**src/rtl/counter_updown_mod_if.sv**
```systemverilog
// counter_updown_mod_if: control inputs and count outputs of counter_updown_mod
interface counter_updown_mod_if #(parameter int WIDTH = 8);
  logic en, up, clear, load;
  logic [WIDTH-1:0] load_val, value;
  logic tc, ovf;
  modport master (output en, up, clear, load, load_val, input value, tc, ovf);
  modport slave (input en, up, clear, load, load_val, output value, tc, ovf);
endinterface

```
**src/rtl/counter_updown_mod.sv**
```systemverilog
// counter_updown_mod: up/down modulo counter with wrap/saturate, tc pulse and sticky ovf
// optional prescaler enabled by COUNTER_PRESCALE_EN
module counter_updown_mod #(
  parameter int WIDTH = 8,
  parameter logic [WIDTH-1:0] MAX_VAL = '1,
  parameter bit SATURATE = 1'b0,
  parameter logic [WIDTH-1:0] RESET_VAL = '0
`ifdef COUNTER_PRESCALE_EN
  , parameter int PRESCALE = 4
`endif
) (
  input logic clk,
  input logic reset,
  counter_updown_mod_if.slave b
);
  logic step, at_lim, tc_n, ovf_n;
  logic [WIDTH-1:0] value_n;
`ifdef COUNTER_PRESCALE_EN
  localparam int PW = PRESCALE > 1 ? $clog2(PRESCALE) : 1;
  logic [PW-1:0] pre, pre_n;
  always_comb begin
    step = b.en && pre == PW'(PRESCALE - 1);
    pre_n = (b.clear || b.load) ? '0 : b.en ? (step ? '0 : pre + PW'(1)) : pre;
  end
  always_ff @(posedge clk or negedge reset)
    if (!reset) pre <= '0;
    else pre <= pre_n;
`else
  always_comb step = b.en;
`endif
  always_comb begin
    at_lim = b.up ? b.value == MAX_VAL : b.value == '0;
    value_n = b.clear ? '0 :
              b.load ? (b.load_val > MAX_VAL ? MAX_VAL : b.load_val) :
              !step ? b.value :
              at_lim ? (SATURATE ? b.value : (b.up ? '0 : MAX_VAL)) :
              b.up ? b.value + WIDTH'(1) : b.value - WIDTH'(1);
    tc_n = !b.clear && !b.load && step && at_lim;
    ovf_n = !b.clear && (b.ovf || tc_n);
  end
  always_ff @(posedge clk or negedge reset)
    if (!reset) begin
      b.value <= RESET_VAL;
      b.tc <= 1'b0;
      b.ovf <= 1'b0;
    end else begin
      b.value <= value_n;
      b.tc <= tc_n;
      b.ovf <= ovf_n;
    end
endmodule

```
**src/flat_wrapper.sv**
```systemverilog
// flat-port wrapper written by rule: the top's interface ports become plain ports
module counter_updown_mod_flat 
#(
  parameter int WIDTH = 8,
  parameter logic [WIDTH-1:0] MAX_VAL = '1,
  parameter bit SATURATE = 1'b0,
  parameter logic [WIDTH-1:0] RESET_VAL = '0

)
  (clk, reset, b_en, b_up, b_clear, b_load, b_load_val, b_value, b_tc, b_ovf);
  counter_updown_mod_if #(.WIDTH(WIDTH)) b_i ();
  input logic clk;
  input logic reset;
  input wire logic [$bits(b_i.en)-1:0] b_en;
  input wire logic [$bits(b_i.up)-1:0] b_up;
  input wire logic [$bits(b_i.clear)-1:0] b_clear;
  input wire logic [$bits(b_i.load)-1:0] b_load;
  input wire logic [$bits(b_i.load_val)-1:0] b_load_val;
  output wire logic [$bits(b_i.value)-1:0] b_value;
  output wire logic [$bits(b_i.tc)-1:0] b_tc;
  output wire logic [$bits(b_i.ovf)-1:0] b_ovf;
  assign b_i.en = b_en;
  assign b_i.up = b_up;
  assign b_i.clear = b_clear;
  assign b_i.load = b_load;
  assign b_i.load_val = b_load_val;
  assign b_value = b_i.value;
  assign b_tc = b_i.tc;
  assign b_ovf = b_i.ovf;
  counter_updown_mod #(.WIDTH(WIDTH), .MAX_VAL(MAX_VAL), .SATURATE(SATURATE), .RESET_VAL(RESET_VAL)) u_core (.clk(clk), .reset(reset), .b(b_i));
endmodule
```
**config.mk**
```make
export PLATFORM = asap7
export DESIGN_NAME = counter_updown_mod_flat
export DESIGN_NICKNAME = d
export VERILOG_FILES = /design/src/rtl/counter_updown_mod_if.sv /design/src/rtl/counter_updown_mod.sv /design/src/flat_wrapper.sv
export SDC_FILE = /design/constraint.sdc
export NUM_CORES = 1
export LEC_CHECK = 0
export ABC_CLOCK_PERIOD_IN_PS = 220
export BUFFER_PORTS_ARGS = -buffer_cell BUFx4_ASAP7_75t_R
export CAP_MARGIN = 20
export CORE_UTILIZATION = 53
export CORNER = BC
export CTS_BUF_LIST = BUFx4_ASAP7_75t_R BUFx8_ASAP7_75t_R BUFx16f_ASAP7_75t_R
export CTS_CLUSTER_DIAMETER = 40
export DETAILED_ROUTE_END_ITERATION = 7
export PLACE_DENSITY = 0.8
export SETUP_SLACK_MARGIN = 2.0
export SYNTH_ARGS = -nofsm -noshare
export SYNTH_HDL_FRONTEND = slang
export SYNTH_SLANG_ARGS = --single-unit
```
**constraint.sdc**
```tcl
# times in ps, capacitances in fF
create_clock -name clk -period 220 [get_ports clk]
set_input_delay 44 -clock clk [delete_from_list [all_inputs] [get_ports clk]]
set_output_delay 44 -clock clk [all_outputs]
set_load 1 [all_outputs]
```
# Yosys cells after proc, flatten, opt, wreduce, memory -nomap -nowiden

Cells that the tools add are included.

Muxes and demuxes: 7
Equal/unequal tests: 1
Reduce and logical (&&, ||, !) cells: 9
$add $sub $neg: 2

Operators with widths:

| kind                                                               | count |
|---|---|
| 8-bit two-way mux                                                  | 6 |
| 8-bit by 1-bit adder with 8-bit output, second input constant      | 1 |
| 8-bit equality test, second input constant                         | 1 |
| 8-bit logical NOT                                                  | 1 |
| 8-bit by 1-bit subtractor with 8-bit output, second input constant | 1 |
| 1-bit logical AND                                                  | 4 |
| 3-bit nonzero test                                                 | 1 |
| 1-bit logical NOT                                                  | 2 |
| 1-bit logical OR                                                   | 1 |
| 1-bit two-way mux                                                  | 1 |

Word-level logic and storage cells: 22
Output and inout bits: 10
Register bits after elaboration: 10
Input port bits: 14

# Longest topological paths before layout

Gate-level depths: netlist (run 1).

Word-level depth: 6
Gate-level depth with buffers: 6
Depth with buffers taken out: 6

# Least setup slack after synthesis (run 1)

OpenSTA, ideal clock, no wires.

Path type: register to register
Start: register u_core.b.value[0] (netlist name)
End: register u_core.b.value[6] (netlist name)
Slack: 22.4 ps
Clock period less this slack: 197.6 ps
Arrival time: 182.9 ps
Path buffers: 0
Cell stages (with the launch flop): 7
Setup time: 14.7 ps
Cells stage by stage: DFFASRHQNx1 FAx1 INVx1 OR4x1 AO22x1 XNOR2x2 AO21x1

Longest elaborated chain between the ends: 6
Elaborated cells on any way between the ends: 10
Classes of those cells: add/sub (2); eq/ne (1); mux (6); reduce/logical (1)

Ends and longest elaborated chain:

| element                                                                   | line                                               | text |
|---|---|---|
| 8-bit by 1-bit subtractor with 8-bit output, or another cell as far along | counter_updown_mod.sv:37                           | `b.up ? b.value + WIDTH'(1) : b.value - WIDTH'(1);` |
| 8-bit two-way mux or 1-bit two-way mux (tied branches)                    | counter_updown_mod.sv:37, counter_updown_mod.sv:32 |  |
| 8-bit two-way mux *                                                       | counter_updown_mod.sv:36                           | `at_lim ? (SATURATE ? b.value : (b.up ? '0 : MAX_VAL)) :` |
| 8-bit two-way mux *                                                       | counter_updown_mod.sv:35                           | `!step ? b.value :` |
| 8-bit two-way mux *                                                       | counter_updown_mod.sv:34                           | `b.load ? (b.load_val > MAX_VAL ? MAX_VAL : b.load_val) :` |
| 8-bit two-way mux *                                                       | counter_updown_mod.sv:33                           | `value_n = b.clear ? '0 :` |

Mark *: on every way between the ends. The rest lies on a longest branch, timed or not. The select of a mux whose other input is x is not followed.
A chain may end at the register's enable or synchronous reset.

# Worst setup path in the final report (run 1)

Start: register u_core.b.value[2] (netlist name)
End: output b_value[2]

RTL lines:

| element          | line               | text |
|---|---|---|
| end: declaration | flat_wrapper.sv:19 | `output wire logic [$bits(b_i.value)-1:0] b_value;` |

No word-level cell between the ends.

==> results.rst, run 1 <==
.. list-table::
   :header-rows: 1

   * - Metric
     - Value
   * - Outcome
     - complete, no violations
   * - Area fraction in compound gates after synthesis
     - 20.62%
   * - Vias post-DR
     - 1012
   * - Global route total overflow
     - 0
   * - Worst min path class
     - input port to async pin
   * - List of cells traversed by the critical path
     - BUFx3, INVx1, BUFx4
   * - Starting DRT DRC Count
     - 21
   * - Global router's overall resource usage
     - 8.059%
   * - Final #Nets
     - 148
   * - Simple-gate share of the synthesized area
     - 22.54%
   * - Share of flip-flops with an asynchronous set or reset
     - 100.0%
   * - Post-synthesis adder-cell area fraction
     - 1.679%
   * - Endpoint arrival time on the critical path
     - 147 ps
   * - Minimum clock period
     - 190.5 ps
   * - Global-route wire length before repair
     - 444 um
   * - Number of resized instances in the post-cts repair step
     - 0
   * - Data required time at the worst endpoint
     - 176 ps
   * - Most used cells in the layout excluding fill and tap cells
     - BUFx4_ASAP7_75t_R (26), INVx1_ASAP7_75t_R (17), DFFASRHQNx1_ASAP7_75t_R (10), TIEHIx1_ASAP7_75t_R (10), XNOR2x2_ASAP7_75t_R (7)
   * - H-Tree Level Count
     - 1
   * - Power Density
     - 13960 nW/um^2
   * - Remaining max-slew budget at the tightest pin
     - 83.90%
   * - Postcts setup bufs
     - 0
   * - Worst-path clk slew
     - 12 ps
   * - Synthesized flop and latch total
     - 10
   * - Most frequent standard cell in the layout excluding fill and tap cells
     - BUFx4_ASAP7_75t_R
   * - Total wire length
     - 255 um
   * - Final routed wire length divided by cell count
     - 1.536 um
   * - Avg Vias per Cell
     - 6.096
   * - Number of nets with antenna violations after detailed routing
     - 0
   * - Final Max Slew Viols
     - 0
   * - Number of buffers added by the clock tree synthesis step
     - 3
   * - Final RePlAce weighted congestion
     - 0.4850
   * - Launch instance of the worst register-to-register path
     - u_core.b.value[1]
   * - Number of rows created at floorplan
     - 17
   * - CTS hold repair buffers
     - 0
   * - Yosys cell types
     - 27
   * - Critical Path Source Type
     - flop
   * - Number of buffers added on ports
     - 23
   * - Mapped Cells
     - 98
   * - Detail Placement HPWL
     - 207 um
   * - Largest net degree at the start of global routing
     - 13
   * - Top Ports
     - 24
   * - Area growth from synthesis to final layout
     - 32.61%
   * - M4 Wirelength
     - 27 um
   * - Post-route DRC violation count
     - 0
   * - Crit Path Max Fanout
     - 6
   * - Primary FF master, synth
     - DFFASRHQNx1_ASAP7_75t_R
   * - Chip Width
     - 6.789 um
   * - Pre-Repair DR Iteration Count
     - 4
   * - Root Driver
     - BUFx4_ASAP7_75t_R
   * - Final hold viol count
     - 0
   * - Post-Route Setup TNS
     - 0 ps
   * - Clock skew
     - 1.013 ps
   * - Die area
     - 46.09 um^2
   * - Setup crit end kind
     - output pin
   * - Final setup viols
     - 0
   * - Register-to-register setup slack
     - 32 ps
   * - Worst Reg-to-Reg Cells
     - 6
   * - Buffers plus inverters on the worst setup path
     - 3
   * - Area share of xor/xnor cells in the synthesized design
     - 11.87%
   * - Unrepaired setup endpoints after global routing
     - false
   * - Cell with the largest stage delay on the worst path
     - DFFASRHQNx1_ASAP7_75t_R
   * - Classification of the worst setup path
     - flop to output pin
   * - Source-to-sink clock delay at the later pin of the worst-skew pair
     - 36 ps
   * - Slowest Stage Delay on Critical Path
     - 58 ps
   * - Syn_area_per_cell
     - 0.1241 um^2
   * - Wire length on M2
     - 84 um
   * - Ratio of cells with drive above 1 in the final layout
     - 43.18%
   * - Starting density of the core
     - 55.75%
   * - CORE AREA
     - 21.81 um^2
   * - Number of max-cap violations
     - 0
   * - M3 WL post-DR
     - 127 um
   * - Dominant combinational cell family by area after synthesis
     - simple AND/OR/NAND/NOR gates
   * - TritonCTS clock tree
     - built
   * - Post-route core utilization
     - 73.93%
   * - Maximum frequency from static timing analysis
     - 5.249 GHz
   * - Static leakage
     - 0.009212 uW
   * - Sequential-to-total area share from yosys stat
     - 31.18%
   * - FF-to-FF End
     - u_core.b.ovf
   * - Maximum count of clock buffers along a single path
     - 2
   * - Final critical-path share of the clock period
     - 86.60%
   * - Clock Sinks
     - 10
   * - Via count of the first global-routing pass
     - 1057
   * - Y dimension of the die
     - 6.789 um
   * - Synthesis warning total
     - 1
   * - Slew at the pin closest to its max-slew limit
     - 51.51 ps
   * - Maximum ir drop on the vdd rail
     - 5.535 mV
   * - Antenna cell count
     - 0
   * - Family with the most delay on the worst path
     - flip-flops
   * - Mapped cell area
     - 12.16 um^2
## worst reg2reg max path, delay by kind of cell (launching register included)
family	cells	stage delay [ps]
flops	1	49
compound gates	2	25
simple gates	3	77
buf+inv	1	24
## worst max path at each step
stage | end | depth (start not counted) | startpoint | slack [ps]
6_report | b_value[2] | 3 | u_core.b.value[2] | 29
5_1_grt | b_value[2] | 3 | u_core.b.value[2] | 25
4_1_cts | b_value[2] | 3 | u_core.b.value[2] | 31
3_5_place_dp | u_core.b.value[4] | 8 | b_up | 19
3_3_place_gp | u_core.b.value[4] | 7 | b_up | 22
2_1_floorplan | u_core.b.value[6] | 6 | u_core.b.value[0] | 22
## cells in the mapped netlist, types with 2 or more instances
| master | instances | area share, % |
|---|---|---|
| XNOR2x2_ASAP7_75t_R | 7 | 9.2 |
| AO32x1_ASAP7_75t_R | 3 | 2.9 |
| NAND2x1_ASAP7_75t_R | 5 | 3.6 |
| AOI21x1_ASAP7_75t_R | 2 | 1.9 |
| BUFx2_ASAP7_75t_R | 3 | 1.8 |
| INVx1_ASAP7_75t_R | 17 | 6.1 |
| NOR2x1_ASAP7_75t_R | 3 | 2.2 |
| OAI21x1_ASAP7_75t_R | 2 | 1.9 |
| AND3x1_ASAP7_75t_R | 4 | 2.9 |
| OA21x2_ASAP7_75t_R | 4 | 3.4 |
| AND2x2_ASAP7_75t_R | 5 | 3.6 |
| BUFx3_ASAP7_75t_R | 2 | 1.4 |
| BUFx6f_ASAP7_75t_R | 2 | 2.4 |
| OR4x1_ASAP7_75t_R | 3 | 2.5 |
| AND4x1_ASAP7_75t_R | 3 | 2.5 |
| OA211x2_ASAP7_75t_R | 4 | 3.8 |
| XOR2x2_ASAP7_75t_R | 2 | 2.6 |
| AO21x1_ASAP7_75t_R | 5 | 3.6 |
| OR3x1_ASAP7_75t_R | 5 | 3.6 |
| DFFASRHQNx1_ASAP7_75t_R | 10 | 31 |
## layout make-up
type | count | area, um^2
inverter | 17 | 0.7436
multi-input combinational | 63 | 6.896
sequential | 10 | 3.791
tap | 34 | 0.9914
clock buffer | 4 | 0.4811
timing repair buffer | 28 | 2.785
tie | 10 | 0.4374
fill | 116 | 5.686
## routing by layer
layer / vias to the layer above / part of all wire (%) / global-route usage [%]
M1: 385 / - / -
M2: 538 / 33 / 16.48
M3: 71 / 50 / 16.36
M4: 18 / 11 / 2.695
M5: 0 / 5.9 / 3.842
M6: 0 / 0 / 0
M7: - / 0 / 0
## registers in the layout, summed over array words and instances, names as in the netlist
| register | flops |
|---|---|
| u_core.b.ovf | 1 |
| u_core.b.tc | 1 |
| u_core.b.value | 8 |
## power by group
group	leakage [uW]	total [uW]	switching [uW]	internal, uW
clock network	0.000381	78.4	25.7	52.7
registers	0.00107	58.5	6.63	51.9
logic	0.00776	88.3	36.2	52.1
total	0.00921	225	68.5	157
## metrics by stage
step | cells | hold slack [ps] | total power, uW | setup slack, ps | area (um^2)
after CTS | 166 | 7.196 | 225.1 | 30.68 | 16.13
after global placement | 162 | 51.25 | 146.6 | 22.01 | 15.64
after detailed placement | 162 | 50.62 | 147.6 | 18.86 | 15.64
after floorplan | 107 | 27.10 | 124.7 | 22.39 | 12.55
final | 166 | 6.571 | 225.2 | 29.48 | 16.13
after global routing | 166 | 6.702 | 231.8 | 24.88 | 16.13
## cell families (layout without fill, tap and decap cells)
| group | Yosys count | after routing |
|---|---|---|
| AOI/OAI and AO/OA | 23 | 23 |
| xor gates and xnor gates | 9 | 9 |
| adders and majority gates | 1 | 1 |
| buffers and inverters | 24 | 49 |
| DFF | 10 | 10 |
| other | 1 | 10 |
| and+or+nand+nor | 30 | 30 |
Power figures use the tool's default switching activity.
==> run 2, diff against run 1 <==
--- a/config.mk
+++ b/config.mk
@@ -8,12 +8,12 @@
 export ABC_CLOCK_PERIOD_IN_PS = 220
 export BUFFER_PORTS_ARGS = -buffer_cell BUFx4_ASAP7_75t_R
 export CAP_MARGIN = 20
-export CORE_UTILIZATION = 53
+export CORE_UTILIZATION = 44
 export CORNER = BC
 export CTS_BUF_LIST = BUFx4_ASAP7_75t_R BUFx8_ASAP7_75t_R BUFx16f_ASAP7_75t_R
 export CTS_CLUSTER_DIAMETER = 40
 export DETAILED_ROUTE_END_ITERATION = 7
-export PLACE_DENSITY = 0.8
+export PLACE_DENSITY = 0.69
 export SETUP_SLACK_MARGIN = 2.0
 export SYNTH_ARGS = -nofsm -noshare
 export SYNTH_HDL_FRONTEND = slang
==> results.rst, run 2 (synthesis results as in run 1) <==
.. list-table::
   :header-rows: 1

   * - Metric
     - Value
   * - Antenna cell count
     - 0
   * - Final #Nets
     - 148
   * - Global router's overall resource usage
     - 6.418%
   * - Depth of the critical timing path with buffers and inverters included
     - 3
   * - M4 Wirelength
     - 20 um
   * - Y dimension of the die
     - 7.256 um
   * - Final hold viol count
     - 0
   * - Final critical-path share of the clock period
     - 87.92%
   * - Number of cells after detailed placement
     - 166
   * - Number of rows created at floorplan
     - 19
   * - Global-route wire length before repair
     - 417 um
   * - Maximum frequency from static timing analysis
     - 5.170 GHz
   * - Largest registers ranked by flip-flop count
     - u_core.b.value (8), u_core.b.ovf (1), u_core.b.tc (1)
   * - Worst min path class
     - input port to async pin
   * - M3 WL post-DR
     - 129 um
   * - Starting density of the core
     - 45.72%
   * - Number of buffers added on ports
     - 23
   * - Flip-flop count of the largest register, all copies and words added
     - 8
   * - Final Max Slew Viols
     - 0
   * - Crit Path Max Fanout
     - 7
   * - Total wire length
     - 252 um
   * - Slowest Stage Delay on Critical Path
     - 62 ps
   * - Area growth from synthesis to final layout
     - 33.57%
   * - List of cells traversed by the critical path
     - BUFx3, INVx1, BUFx4
   * - Post-route core utilization
     - 61.07%
   * - Maximum ir drop on the vdd rail
     - 5.296 mV
   * - Maximum count of clock buffers along a single path
     - 2
   * - Number of resized instances in the post-cts repair step
     - 0
   * - CP Capture Point
     - b_value[2]
   * - Slew at the pin closest to its max-slew limit
     - 52.56 ps
   * - Clock skew
     - 1.704 ps
   * - CORE AREA
     - 26.59 um^2
   * - Final routed wire length divided by cell count
     - 1.482 um
   * - Wire length on M2
     - 94 um
   * - Via count of the first global-routing pass
     - 959
   * - Post-Route Setup TNS
     - 0 ps
   * - Post-route DRC violation count
     - 0
   * - Source-to-sink clock delay at the later pin of the worst-skew pair
     - 36 ps
   * - Starting DRT DRC Count
     - 43
   * - Most frequent standard cell in the layout excluding fill and tap cells
     - BUFx4_ASAP7_75t_R
   * - Chip Width
     - 7.256 um
   * - Family with the most delay on the worst path
     - flip-flops
   * - Ratio of cells with drive above 1 in the final layout
     - 43.18%
   * - Global route total overflow
     - 0
   * - Cell with the largest stage delay on the worst path
     - DFFASRHQNx1_ASAP7_75t_R
   * - H-Tree Level Count
     - 1
   * - Remaining max-slew budget at the tightest pin
     - 83.58%
   * - Critical Path Source Type
     - flop
   * - Final RePlAce weighted congestion
     - 0.5023
   * - Top Ports
     - 24
   * - Power Density
     - 13930 nW/um^2
   * - Die area
     - 52.65 um^2
   * - Register-to-register setup slack
     - 32 ps
   * - Vias post-DR
     - 977
   * - Data required time at the worst endpoint
     - 176 ps
   * - Avg Vias per Cell
     - 5.747
   * - Buffers plus inverters on the worst setup path
     - 3
   * - Worst-path clk slew
     - 13 ps
   * - Pre-Repair DR Iteration Count
     - 2
   * - Most used cells in the layout excluding fill and tap cells
     - BUFx4_ASAP7_75t_R (26), INVx1_ASAP7_75t_R (17), DFFASRHQNx1_ASAP7_75t_R (10), TIEHIx1_ASAP7_75t_R (10), XNOR2x2_ASAP7_75t_R (7)
   * - Number of nets with antenna violations after detailed routing
     - 0
   * - Launch instance of the worst register-to-register path
     - u_core.b.value[1]
   * - Worst Reg-to-Reg Cells
     - 6
   * - Largest net degree at the start of global routing
     - 13
   * - Outcome
     - complete, no violations
   * - Clock Sinks
     - 10
   * - Postcts setup bufs
     - 0
   * - Register with the most flip-flops
     - u_core.b.value
   * - Endpoint arrival time on the critical path
     - 149 ps
   * - Classification of the worst setup path
     - flop to output pin
   * - Fin cells
     - 170
   * - FF-to-FF End
     - u_core.b.ovf
   * - Number of max-cap violations
     - 0
   * - Static leakage
     - 0.009212 uW
   * - Final setup viols
     - 0
   * - CTS hold repair buffers
     - 0
   * - Detail Placement HPWL
     - 197.3 um
   * - Unrepaired setup endpoints after global routing
     - false
   * - TritonCTS clock tree
     - built
   * - Minimum clock period
     - 193.4 ps
   * - Number of buffers added by the clock tree synthesis step
     - 3
   * - Critical path startpoint
     - u_core.b.value[2]
   * - Setup crit end kind
     - output pin
   * - Root Driver
     - BUFx4_ASAP7_75t_R
[run 2: final cells by class]
class	instances	area [um^2]
Clock buffer	4	0.4811
Fill cell	172	10.35
Inverter	17	0.7436
Multi-Input combinational cell	63	6.896
Sequential cell	10	3.791
Tap cell	38	1.108
Tie cell	10	0.4374
Timing Repair Buffer	28	2.785
[run 2: worst reg2reg max path: stages (launching register included)]
cell	delay, ps
DFFASRHQNx1_ASAP7_75t_R	49
BUFx3_ASAP7_75t_R	23
OR4x1_ASAP7_75t_R	25
OR3x1_ASAP7_75t_R	23
OR4x1_ASAP7_75t_R	29
AOI21x1_ASAP7_75t_R	11
AO21x2_ASAP7_75t_R	14
[run 2: routing by layer]
metal  vias to the layer above  GRT usage [%]  part of all wire [%]
M4                           9          2.193                   7.9
M6                           0              0                     0
M7                           -              0                     0
M1                         385              -                     -
M2                         535          13.08                    37
M5                           0          2.492                   2.8
M3                          48          13.50                    51
[run 2: power by group]
| group | leakage, uW | switching [uW] | internal, uW | total (uW) |
|---|---|---|---|---|
| clock | 0.000381 | 27.4 | 52.8 | 80.1 |
| combinational | 0.00776 | 35.2 | 52.1 | 87.3 |
| sequential | 0.00107 | 7.11 | 51.8 | 58.9 |
| total | 0.00921 | 69.6 | 157 | 226 |
[run 2: metrics by stage]
stage	cell area, um^2	worst slack (ps)	power [uW]	hold WS (ps)
after floorplan	12.55	22.39	124.7	27.10
after global placement	15.76	21.51	146.8	49.60
after detailed placement	15.76	18.29	147.4	50.20
after CTS	16.24	27.23	225.7	7.040
after global routing	16.24	22.75	232.8	6.498
final	16.24	26.59	226.3	6.526
[run 2: how the worst min path moves through the flow]
stage                            start           endpoint  slack [ps]  depth (start not counted)
final                            reset  u_core.b.value[3]           7                          1
after global routing             reset       u_core.b.ovf           6                          1
after CTS                        reset        u_core.b.tc           7                          1
after detailed placement  u_core.b.ovf       u_core.b.ovf          50                          2
after global placement    u_core.b.ovf       u_core.b.ovf          50                          2
after floorplan                  reset       u_core.b.ovf          27                          0
==> run 3, diff against run 2 <==
--- a/config.mk
+++ b/config.mk
@@ -5,15 +5,17 @@
 export SDC_FILE = /design/constraint.sdc
 export NUM_CORES = 1
 export LEC_CHECK = 0
+export ABC_AREA = 1
 export ABC_CLOCK_PERIOD_IN_PS = 220
 export BUFFER_PORTS_ARGS = -buffer_cell BUFx4_ASAP7_75t_R
 export CAP_MARGIN = 20
+export CORE_ASPECT_RATIO = 0.6
 export CORE_UTILIZATION = 44
 export CORNER = BC
 export CTS_BUF_LIST = BUFx4_ASAP7_75t_R BUFx8_ASAP7_75t_R BUFx16f_ASAP7_75t_R
 export CTS_CLUSTER_DIAMETER = 40
 export DETAILED_ROUTE_END_ITERATION = 7
-export PLACE_DENSITY = 0.69
+export PLACE_DENSITY = 0.68
 export SETUP_SLACK_MARGIN = 2.0
 export SYNTH_ARGS = -nofsm -noshare
 export SYNTH_HDL_FRONTEND = slang
==> results.rst, run 3 <==
.. list-table::
   :header-rows: 1

   * - Metric
     - Value
   * - Outcome
     - complete, no violations
   * - Largest registers ranked by flip-flop count
     - u_core.b.value (8), u_core.b.ovf (1), u_core.b.tc (1)
   * - Most frequent standard cell in the layout excluding fill and tap cells
     - BUFx4_ASAP7_75t_R
   * - Maximum count of clock buffers along a single path
     - 2
   * - Worst-path clk slew
     - 14 ps
   * - Y dimension of the die
     - 6.434 um
   * - Global router's overall resource usage
     - 6.548%
   * - Fin Hold WS
     - 4.642 ps
   * - Slew at the pin closest to its max-slew limit
     - 63.29 ps
   * - H-Tree Level Count
     - 1
   * - Mapped cell area
     - 14.42 um^2
   * - Worst Reg-to-Reg Cells
     - 7
   * - Sequential-to-total area share from yosys stat
     - 26.29%
   * - Ratio of cells with drive above 1 in the final layout
     - 36.24%
   * - Antenna cell count
     - 0
   * - Pre-Repair DR Iteration Count
     - 3
   * - Critical Path Source Type
     - flop
   * - Via count of the first global-routing pass
     - 1072
   * - Power Density
     - 15360 nW/um^2
   * - Most frequent cells after synthesis
     - INVx1_ASAP7_75t_R (16), NAND2x1_ASAP7_75t_R (15), DFFASRHQNx1_ASAP7_75t_R (10), OAI21x1_ASAP7_75t_R (9), OA21x2_ASAP7_75t_R (8)
   * - Avg Vias per Cell
     - 5.983
   * - Share of flip-flops with an asynchronous set or reset
     - 100.0%
   * - Final RePlAce weighted congestion
     - 0.5114
   * - Starting DRT DRC Count
     - 37
   * - Static leakage
     - 0.009677 uW
   * - Die area
     - 60.42 um^2
   * - Maximum frequency from static timing analysis
     - 5.237 GHz
   * - Final Max Slew Viols
     - 0
   * - Final setup viols
     - 0
   * - Primary FF master, synth
     - DFFASRHQNx1_ASAP7_75t_R
   * - Synth top area share
     - 26.29%
   * - Number of max-cap violations
     - 0
   * - CTS hold repair buffers
     - 0
   * - Number of nets with antenna violations after detailed routing
     - 0
   * - TritonCTS clock tree
     - built
   * - Detail Placement HPWL
     - 235.6 um
   * - Number of resized instances in the post-cts repair step
     - 0
   * - Unrepaired setup endpoints after global routing
     - false
   * - Mapped Cells
     - 117
   * - Cell taking the most area after synthesis
     - DFFASRHQNx1_ASAP7_75t_R
   * - Clock Sinks
     - 10
   * - Final #Nets
     - 165
   * - Area growth from synthesis to final layout
     - 24.77%
   * - Flip-flop count of the largest register, all copies and words added
     - 8
   * - Setup crit end kind
     - flop
   * - Worst min path class
     - input port to async pin
   * - Source-to-sink clock delay at the later pin of the worst-skew pair
     - 37 ps
   * - Number of buffers added on ports
     - 23
   * - Global-route wire length before repair
     - 487 um
   * - Leading cell type by number of instances after synthesis
     - INVx1_ASAP7_75t_R
   * - Crit Path Max Fanout
     - 6
   * - Number of buffers added by the clock tree synthesis step
     - 3
   * - Synthesis warning total
     - 1
   * - Final routed wire length divided by cell count
     - 1.635 um
   * - Remaining max-slew budget at the tightest pin
     - 80.22%
   * - Vias post-DR
     - 1083
   * - Final hold viol count
     - 0
   * - Minimum clock period
     - 191.0 ps
   * - CORE AREA
     - 31.73 um^2
   * - Yosys cell types
     - 29
   * - Largest net degree at the start of global routing
     - 12
   * - Top cells by area in the synthesized netlist
     - DFFASRHQNx1_ASAP7_75t_R (26%), NAND2x1_ASAP7_75t_R (9.1%), OAI21x1_ASAP7_75t_R (7.3%)
   * - Synthesized flop and latch total
     - 10
   * - Number of rows created at floorplan
     - 16
   * - Total wire length
     - 296 um
   * - Post-route DRC violation count
     - 0
   * - Clock skew
     - 2.719 ps
   * - Chip Width
     - 9.390 um
   * - Maximum ir drop on the vdd rail
     - 3.542 mV
   * - Postcts setup bufs
     - 0
   * - Classification of the worst setup path
     - flop to flop
   * - Root Driver
     - BUFx4_ASAP7_75t_R
   * - Register with the most flip-flops
     - u_core.b.value
   * - Starting density of the core
     - 45.45%
   * - Post-Route Setup TNS
     - 0 ps
   * - Endpoint arrival time on the critical path
     - 213 ps
   * - Final critical-path share of the clock period
     - 86.80%
   * - Syn_area_per_cell
     - 0.1232 um^2
   * - Data required time at the worst endpoint
     - 242 ps
   * - Global route total overflow
     - 0
   * - Most used cells in the layout excluding fill and tap cells
     - BUFx4_ASAP7_75t_R (26), INVx1_ASAP7_75t_R (16), NAND2x1_ASAP7_75t_R (15), DFFASRHQNx1_ASAP7_75t_R (10), TIEHIx1_ASAP7_75t_R (10)
   * - Top Ports
     - 24
==> run 3: changes by cell type in the layout (fill, tap and decap cells not counted), sizes merged, moves of 4 or more <==
cell   before  now
XNOR2       7    1
BUF        32   28
INV        17   23
OA211       4    0
AND3        4    0
OAI21       2    9
XOR2        2    8
OR3         5    0
OA21        4    8
NAND2       5   17
==> run 3: final timing paths <==
check                                        from           endpoint  slack (ps)
worst max-delay path            u_core.b.value[1]  u_core.b.value[6]          29
worst min-delay path                        reset  u_core.b.value[2]           5
worst max register to register  u_core.b.value[1]  u_core.b.value[6]          29
worst min register to register       u_core.b.ovf       u_core.b.ovf          40
max in group asynchronous                   reset  u_core.b.value[6]         201
min in group clk                          b_clear       u_core.b.ovf          19
==> run 3: worst max-delay path, stage by stage, from the launching register on <==
cell	delay, ps
DFFASRHQNx1_ASAP7_75t_R	65
FAx1_ASAP7_75t_R	30
NAND2x1_ASAP7_75t_R	23
NOR2x1_ASAP7_75t_R	12
AOI21x1_ASAP7_75t_R	13
AND2x2_ASAP7_75t_R	17
OAI21x1_ASAP7_75t_R	7
NAND2x1_ASAP7_75t_R	8
==> run 3: where the power goes <==
group / leakage (uW) / switching, uW / internal, uW
clock: 0.000381 / 28.2 / 52.8
combinational: 0.00822 / 64.3 / 62.1
sequential: 0.00108 / 13.4 / 55.6
total: 0.00968 / 106 / 170
==> run 3: per-stage QoR <==
stage                     std cells  cell area (um^2)  setup WS, ps  total power, uW  util [%]
after floorplan                 126             14.81         44.88            170.6         -
after global placement          177             17.51         32.19            195.9     55.19
after detailed placement        177             17.51         29.85            196.5     55.19
after CTS                       181             17.99         30.75            276.5     56.71
after global routing            181             17.99         21.05            285.2     56.71
final                           181             17.99         29.04            276.3     56.71
==> run 3: logic make-up after synthesis <==
group                      Yosys count  synth area share [%]
AOI/OAI and AO/OA                   34                 25.99
xor gates and xnor gates             9                 10.62
adders and majority gates            1                 1.416
buffers and inverters               28                 12.64
DFF                                 10                 26.29
other                                1                0.3033
and+or+nand+nor                     34                 22.75
==> run 3: final cells by class <==
class / instances / area (um^2)
Fill cell: 187 / 13.73
Multi-Input combinational cell: 78 / 8.763
Sequential cell: 10 / 3.791
Timing Repair Buffer: 24 / 2.435
Inverter: 23 / 1.152
Tap cell: 32 / 0.9331
Clock buffer: 4 / 0.4811
Tie cell: 10 / 0.4374
==> run 3: layer usage <==
metal  wire, um  up-vias  GRT usage [%]
M1            -      414              -
M2          116      581          14.88
M3          126       71          11.67
M4           38       17          3.462
M5           14        0          2.322
M6            0        0              0
M7            0        -              0
